===== config.mk =====
export PLATFORM = asap7
export DESIGN_NAME = fir_mac_seq_flat
export DESIGN_NICKNAME = d
export VERILOG_FILES = /design/src/rtl/fir_mac_seq_if.sv /design/src/rtl/fir_mac_seq.sv /design/src/flat_wrapper.sv
export SDC_FILE = /design/constraint.sdc
export NUM_CORES = 2
export LEC_CHECK = 0
export BUFFER_PORTS_ARGS = -buffer_cell BUFx4_ASAP7_75t_R
export CAP_MARGIN = 20
export CORE_UTILIZATION = 40
export CORNER = WC
export CTS_CLUSTER_DIAMETER = 10
export CTS_CLUSTER_SIZE = 40
export DETAILED_ROUTE_END_ITERATION = 8
export REMOVE_ABC_BUFFERS = 1
export SETUP_SLACK_MARGIN = 2.0
export SYNTH_ARGS = -nofsm -noshare
export SYNTH_HDL_FRONTEND = slang
export SYNTH_SLANG_ARGS = --single-unit

===== constraint.sdc =====
# times in ps, capacitances in fF
create_clock -name clk -period 5610 [get_ports clk]
set_input_delay 0 -clock clk [delete_from_list [all_inputs] [get_ports clk]]
set_output_delay 0 -clock clk [all_outputs]
set_load 0.5 [all_outputs]

===== src/rtl/fir_mac_seq_if.sv =====
// fir_mac_seq_if: sample, result and coefficient-load signals of fir_mac_seq.
// master drives samples/coefficients, slave is the filter.
interface fir_mac_seq_if #(
   parameter int DATA_W  = 16,
   parameter int COEFF_W = 16,
   parameter int TAPS    = 20,
   parameter int OUT_W   = 32
);
   logic                        in_valid;
   logic                        in_ready;
   logic signed [DATA_W-1:0]    in_data;
   logic                        out_valid;
   logic signed [OUT_W-1:0]     out_data;
   logic                        coeff_we;
   logic [$clog2(TAPS)-1:0]     coeff_addr;
   logic signed [COEFF_W-1:0]   coeff_data;
   logic                        busy;
   modport master (
      output in_valid, in_data, coeff_we, coeff_addr, coeff_data,
      input  in_ready, out_valid, out_data, busy
   );
   modport slave (
      input  in_valid, in_data, coeff_we, coeff_addr, coeff_data,
      output in_ready, out_valid, out_data, busy
   );
endinterface


===== src/rtl/fir_mac_seq.sv =====
// fir_mac_seq: time-multiplexed single-multiplier FIR with loadable coefficients and saturated output.
// Define FIR_SYMMETRIC_EN for linear-phase folding (ceil(TAPS/2) coefficients and MAC cycles).
module fir_mac_seq #(
   parameter int DATA_W    = 16,
   parameter int COEFF_W   = 16,
   parameter int TAPS      = 20,
   parameter int OUT_W     = 32,
   parameter int OUT_SHIFT = 0
) (
   input logic          clk,
   input logic          rst,
   fir_mac_seq_if.slave bus
);
   localparam int AW    = $clog2(TAPS);
   localparam int ACC_W = DATA_W + COEFF_W + $clog2(TAPS) + 1;
   localparam int SW    = ACC_W > OUT_W ? ACC_W : OUT_W;
`ifdef FIR_SYMMETRIC_EN
   localparam int NC = (TAPS + 1) / 2;
`else
   localparam int NC = TAPS;
`endif
   localparam logic signed [SW-1:0] OMAX = SW'({1'b0, {(OUT_W-1){1'b1}}});
   localparam logic signed [SW-1:0] OMIN = ~OMAX;
   typedef enum logic {IDLE, MAC} state_t;
   state_t                     state;
   logic signed [DATA_W-1:0]   x [TAPS];
   logic signed [COEFF_W-1:0]  h [NC];
   logic [AW-1:0]              idx;
   logic signed [ACC_W-1:0]    acc, sum;
   logic signed [DATA_W:0]     tap;
   logic signed [DATA_W+COEFF_W:0] prod;
   logic signed [SW-1:0]       sh;
   logic signed [OUT_W-1:0]    sat_v;
   logic                       last;
   assign bus.in_ready = state == IDLE;
   assign bus.busy     = state == MAC;
   always_comb begin
      last = idx == AW'(NC - 1);
      tap  = (DATA_W+1)'(x[idx]);
`ifdef FIR_SYMMETRIC_EN
      // odd-length middle tap has no mirror partner
      if (!(TAPS % 2 == 1 && last)) tap = tap + (DATA_W+1)'(x[AW'(TAPS - 1) - idx]);
`endif
      prod  = tap * h[idx];
      sum   = acc + ACC_W'(prod);
      sh    = SW'(sum >>> OUT_SHIFT);
      sat_v = sh > OMAX ? OMAX[OUT_W-1:0] : sh < OMIN ? OMIN[OUT_W-1:0] : sh[OUT_W-1:0];
   end
   always_ff @(posedge clk) begin
      if (rst) begin
         state         <= IDLE;
         idx           <= '0;
         acc           <= '0;
         bus.out_valid <= 1'b0;
         bus.out_data  <= '0;
         for (int i = 0; i < TAPS; i++) x[i] <= '0;
         for (int i = 0; i < NC; i++) h[i] <= '0;
      end else begin
         bus.out_valid <= 1'b0;
         if (state == IDLE) begin
            if (bus.coeff_we && {1'b0, bus.coeff_addr} < (AW+1)'(NC)) h[bus.coeff_addr] <= bus.coeff_data;
            if (bus.in_valid) begin
               x[0] <= bus.in_data;
               for (int i = 1; i < TAPS; i++) x[i] <= x[i-1];
               idx   <= '0;
               acc   <= '0;
               state <= MAC;
            end
         end else begin
            acc <= sum;
            idx <= idx + AW'(1);
            if (last) begin
               bus.out_data  <= sat_v;
               bus.out_valid <= 1'b1;
               state         <= IDLE;
            end
         end
      end
   end
endmodule


===== src/flat_wrapper.sv =====
// flat-port wrapper written by rule: the top's interface ports become plain ports
module fir_mac_seq_flat 
#(
   parameter int DATA_W    = 16,
   parameter int COEFF_W   = 16,
   parameter int TAPS      = 20,
   parameter int OUT_W     = 32,
   parameter int OUT_SHIFT = 0
)
  (clk, rst, bus_in_valid, bus_in_data, bus_coeff_we, bus_coeff_addr, bus_coeff_data, bus_in_ready, bus_out_valid, bus_out_data, bus_busy);
  fir_mac_seq_if #(.DATA_W(DATA_W), .COEFF_W(COEFF_W), .TAPS(TAPS), .OUT_W(OUT_W)) bus_i ();
  input logic clk;
  input logic rst;
  input wire logic [$bits(bus_i.in_valid)-1:0] bus_in_valid;
  input wire logic [$bits(bus_i.in_data)-1:0] bus_in_data;
  input wire logic [$bits(bus_i.coeff_we)-1:0] bus_coeff_we;
  input wire logic [$bits(bus_i.coeff_addr)-1:0] bus_coeff_addr;
  input wire logic [$bits(bus_i.coeff_data)-1:0] bus_coeff_data;
  output wire logic [$bits(bus_i.in_ready)-1:0] bus_in_ready;
  output wire logic [$bits(bus_i.out_valid)-1:0] bus_out_valid;
  output wire logic [$bits(bus_i.out_data)-1:0] bus_out_data;
  output wire logic [$bits(bus_i.busy)-1:0] bus_busy;
  assign bus_i.in_valid = bus_in_valid;
  assign bus_i.in_data = bus_in_data;
  assign bus_i.coeff_we = bus_coeff_we;
  assign bus_i.coeff_addr = bus_coeff_addr;
  assign bus_i.coeff_data = bus_coeff_data;
  assign bus_in_ready = bus_i.in_ready;
  assign bus_out_valid = bus_i.out_valid;
  assign bus_out_data = bus_i.out_data;
  assign bus_busy = bus_i.busy;
  fir_mac_seq #(.DATA_W(DATA_W), .COEFF_W(COEFF_W), .TAPS(TAPS), .OUT_W(OUT_W), .OUT_SHIFT(OUT_SHIFT)) u_core (.clk(clk), .rst(rst), .bus(bus_i));
endmodule

======== Word level (Yosys, flattened, before mapping) ========
Memory sizes are Yosys's and may differ from the RTL's. A register that Yosys moved wholly into a read port is not among the register bits.
Index checks and enable logic that the tools add are counted.
word-level totals
  flip-flop bits (word level) ............. 77
  memory bits (writable) .................. 640
  bits of input ports ..................... 41
  logic and storage cells ................. 86
  memories kept ........................... 2
memories
  name      words  bits a word  rd ports  clocked after memory_dff  write ports  RTL line           RTL
  u_core.h  20     16           1         1                         20           fir_mac_seq.sv:27  logic signed [COEFF_W-1:0] h [NC];
  u_core.x  20     16           20        1                         20           fir_mac_seq.sv:26  logic signed [DATA_W-1:0] x [TAPS];
operators by class
  $add $sub $neg .......................... 2
  multipliers ............................. 1
  $lt $le $gt $ge ......................... 3
  equality and inequality tests ........... 1
  muxes and demuxes ....................... 46
  bitwise logic cells ..................... 21
  reduce and logical (&&, ||, !) cells .... 5
operators by type and width
  kind                    number
  $mux W16                21
  $mux W38                2
  $mux W32                2
  $add A38 B32 Y38        1
  $gt A38 B32 Y1 const B  1
  $lt A38 B32 Y1 const B  1
  $mux W5                 7
  $mul A16 B16 Y32        1
  $or A1 B1 Y1            20
  $reduce_or A16 Y1       1
  $mux W1                 14
  $add A5 B1 Y5 const B   1
  $eq A5 B5 Y1 const B    1
  $lt A5 B5 Y1 const B    1
  $reduce_and A2 Y1       1
  $reduce_bool A2 Y1      1
  $reduce_or A2 Y1        1
  $logic_and A1 B1 Y1     1
  $not A1 Y1              1

======== Depth between registers and ports, before layout ========
  word-level depth ........................ 8
  depth in mapped cells ................... 45
  gate-level depth less buffers ........... 33

======== Least setup slack after synthesis ========
No wires, ideal clock.
  kind .................................... register to register
  start ................................... register (tool-made name)
  end ..................................... register u_core.bus.out_data[10] (netlist name)
  setup time .............................. 10.2 ps
  data arrival time ....................... 2440.6 ps
  required time ........................... 5599.8 ps
  path slack .............................. 3159.2 ps
  cell stages (with the launch flop) ...... 41
  buffers on the path ..................... 12
  clock period less this slack ............ 2450.8 ps
  path through ............................ DFFHQNx1 -> BUFx6f -> BUFx6f -> BUFx3 -> BUFx2 -> BUFx2 -> BUFx2 -> BUFx2 -> BUFx2 -> BUFx2 -> BUFx2 -> NAND2x1 -> OA211x2 -> OR3x1 -> OA211x2 -> OA21x2 -> AO21x1 -> BUFx2 -> [... 5 more ...] -> FAx1 -> INVx1 -> FAx1 -> XOR2x2 -> AND2x2 -> INVx1 -> OA21x2 -> MAJx2 -> MAJx2 -> MAJx2 -> MAJx2 -> AND2x2 -> OA211x2 -> OR5x1 -> OR5x1 -> OA31x2 -> BUFx6f -> AO221x1

==> results.json <==
{
  "initial_utilization_pct": 40.2,
  "netlist_area_sq_um": 662,
  "ys.warnings.count": 16,
  "gr-usage-m3_pct": 18.8,
  "cts.sinks": 722,
  "async_flop_share_pct": 0,
  "htree_levels": 2,
  "critPathMaxFanout": 67,
  "rr_endpoint": "u_core.bus.out_data[5]",
  "grt_busiest_layer": "M2",
  "cts_hold_buffers": 163,
  "nets": 5563,
  "setup_viol": 0,
  "ant_nets": 0,
  "power_switching_w": 0.0000776,
  "vdd_drop_max_mv": 0.229,
  "synthCells": 5296,
  "worstHoldPathType": "input port to register",
  "cts_resized": 0,
  "layout_common_cells": "INVx1, DFFHQNx1, NAND2x1",
  "synth-seq-cells": 722,
  "cts_buffers": 36,
  "slew_violations": 0,
  "clk_latency_ps": 157,
  "fp.dieArea_sq_um": 1820,
  "yosysTopAreaCellShare_pct": 31.8,
  "die_h_microns": 42.7,
  "grt_pass1_wl_microns": 22000,
  "n_antenna_cell": 0,
  "finalWirelength_microns": 14200,
  "m2_usage_pct": 24.1,
  "drive_above_1_share_pct": 30.1,
  "p_leak_nw": 9650,
  "synth_top_cells_by_area": "DFFHQNx1, FAx1, OAI22x1",
  "finalHoldViolations": 0,
  "clock_power_share_pct": 35.9,
  "status": "finished clean",
  "p_sw_share_pct": 29.1,
  "fmax_mhz": 387,
  "cp_slowest_cell": "FAx1",
  "ios": 76,
  "finalCritPeriodShare_pct": 46.0,
  "vias_per_cell": 7.88,
  "synthFlopType": "DFFHQNx1",
  "dp_hpwl_microns": 9590,
  "combPwrFrac_pct": 17.4,
  "crit_top_cell": "FAx1",
  "clockRootBuffer": "BUFx8",
  "final.setup_skew_ps": 26.8,
  "grt_pass1_vias": 39811,
  "clk_pin_slew_ps": 34,
  "finalPower_w": 0.000266,
  "crit_end": "u_core.bus.out_data[5]",
  "timing.hold.ws_ps": 10.2,
  "cts_tree": "done",
  "first_pass_iters": 4,
  "arrival_ps": 2718,
  "setup_slack_ps": 3029,
  "overflow": 0,
  "post-cts-setup-buffer-count": 0,
  "criticalPathCategory": "register to register",
  "ys_types": 45,
  "worstMarginPinSlew_ps": 271,
  "worstRegToRegCells": 35,
  "ys_seq_area_share_pct": 31.8,
  "slew_headroom_pct": 15.5,
  "layout_min_cycle_time_ps": 2581,
  "max-clock-path-buffers": 3,
  "final_common_cell": "INVx1",
  "vias": 44380,
  "post-route-drc-count": 0,
  "grtUsageTotal_pct": 9.31,
  "critPathCaptureType": "register",
  "gr-usage-m4_pct": 1.40,
  "core_area_sq_um": 1640,
  "area_growth_pct": 4.22,
  "io_buffers": 75,
  "grt_max_degree": 75,
  "critPathLaunchType": "register",
  "power.internal_w": 0.000179,
  "rsz0062_at_grt": "false",
  "first_iter_violations": 1211,
  "die_width_microns": 42.7,
  "place_worst_setup_slack_ps": 3067,
  "cap_violations": 0,
  "wl_per_cell_microns": 2.52,
  "cp.required_ps": 5746,
  "power_frac_seq_pct": 46.7,
  "critPathMaxStageDelay_ps": 173,
  "reg2reg_setup_slack_ps": 3029,
  "p_per_area_nw_per_um2": 386,
  "yosysTopAreaCell": "DFFHQNx1",
  "syn_avg_cell_area_sq_um": 0.125,
  "num_rows": 150,
  "gp_congestion": 0.562
}
[cell type report]
cell class / instances / area [sq um]
flip-flops and latches: 722 / 211
repair buffers: 340 / 28.3
inverters: 901 / 39.6
clock inverters: 25 / 10.6
fillers: 8035 / 955
clock buffers: 41 / 12.1
well taps: 376 / 11.0
multi-input cells: 3227 / 378
[layer usage]
metal  part of all wire [%]  wire (microns)
M2                       42            5910
M5                      1.2             172
M6                        0               0
M4                      8.5            1200
M7                        0               0
M3                       49            6920
[stage by stage]
step	setup TNS, ps	cell area, sq um	std cells	util, %
floorplan	-8568	628	4850	-
global placement	0	655	5403	39.8
detailed placement	0	655	5403	39.8
CTS	0	690	5632	41.9
global route	0	690	5632	41.9
finish	0	690	5632	41.9
[worst min-delay path by stage]
stage                  startpoint               end  cells after the start
2_1_floorplan                 rst          register                      1
3_3_place_gp                  rst     u_core.acc[5]                      2
3_5_place_dp                  rst     u_core.acc[3]                      2
4_1_cts        bus_coeff_data[15]  u_core.h[15][15]                      5
5_1_grt         bus_coeff_data[7]    u_core.h[2][7]                      5
6_report             bus_in_valid     u_core.idx[1]                      7
[kinds of logic (layout without fill, tap and decap cells)]
| group | count (synthesis) | in the layout | share of synthesized area (%) |
|---|---|---|---|
| buffers and inverters | 1347 | 1307 | 11.1 |
| DFF | 722 | 722 | 31.8 |
| and+or+nand+nor | 1129 | 1129 | 15.1 |
| adders and majority gates | 352 | 352 | 10.2 |
| AOI/OAI and AO/OA | 1580 | 1580 | 27.7 |
| xor gates and xnor gates | 166 | 166 | 4.02 |
[worst max-delay path, delay by kind of cell (launching register included)]
kind                       cells  cell delay (ps)
xor gates and xnor gates       3              203
DFF                            1              152
and+or+nand+nor                7              320
adders and majority gates      9              756
buffers and inverters          8              625
AOI/OAI and AO/OA              8              437
[power by group through the flow]
stage	registers (W)	clock network [W]	logic [W]
final	0.000124	0.0000954	0.0000464
after global routing	0.000124	0.000100	0.0000484
after global placement	0.000129	0	0.0000447
after detailed placement	0.000129	0	0.0000449
after CTS	0.000124	0.0000964	0.0000465
after floorplan	0.000130	0	0.0000417
[state kept, by name (all words and copies together) (netlist names), named ones only]
signal,cells
u_core.x,320
u_core.bus.out_valid,1
u_core.idx,5
u_core.h,320
u_core.bus.out_data,32
u_core.acc,38
u_core.bus.busy,1
[cells in the mapped netlist, types with 82 or more instances]
cell type / count
OA211x2: 270
OAI21x1: 186
FAx1: 294
OAI22x1: 270
INVx1: 900
AO32x1: 82
NOR2x1: 188
XNOR2x2: 101
AO21x1: 248
NAND2x1: 364
BUFx2: 394
OA21x2: 355
AND2x2: 246
DFFHQNx1: 722
OR3x1: 197
(Power assumes the default switching activity.)
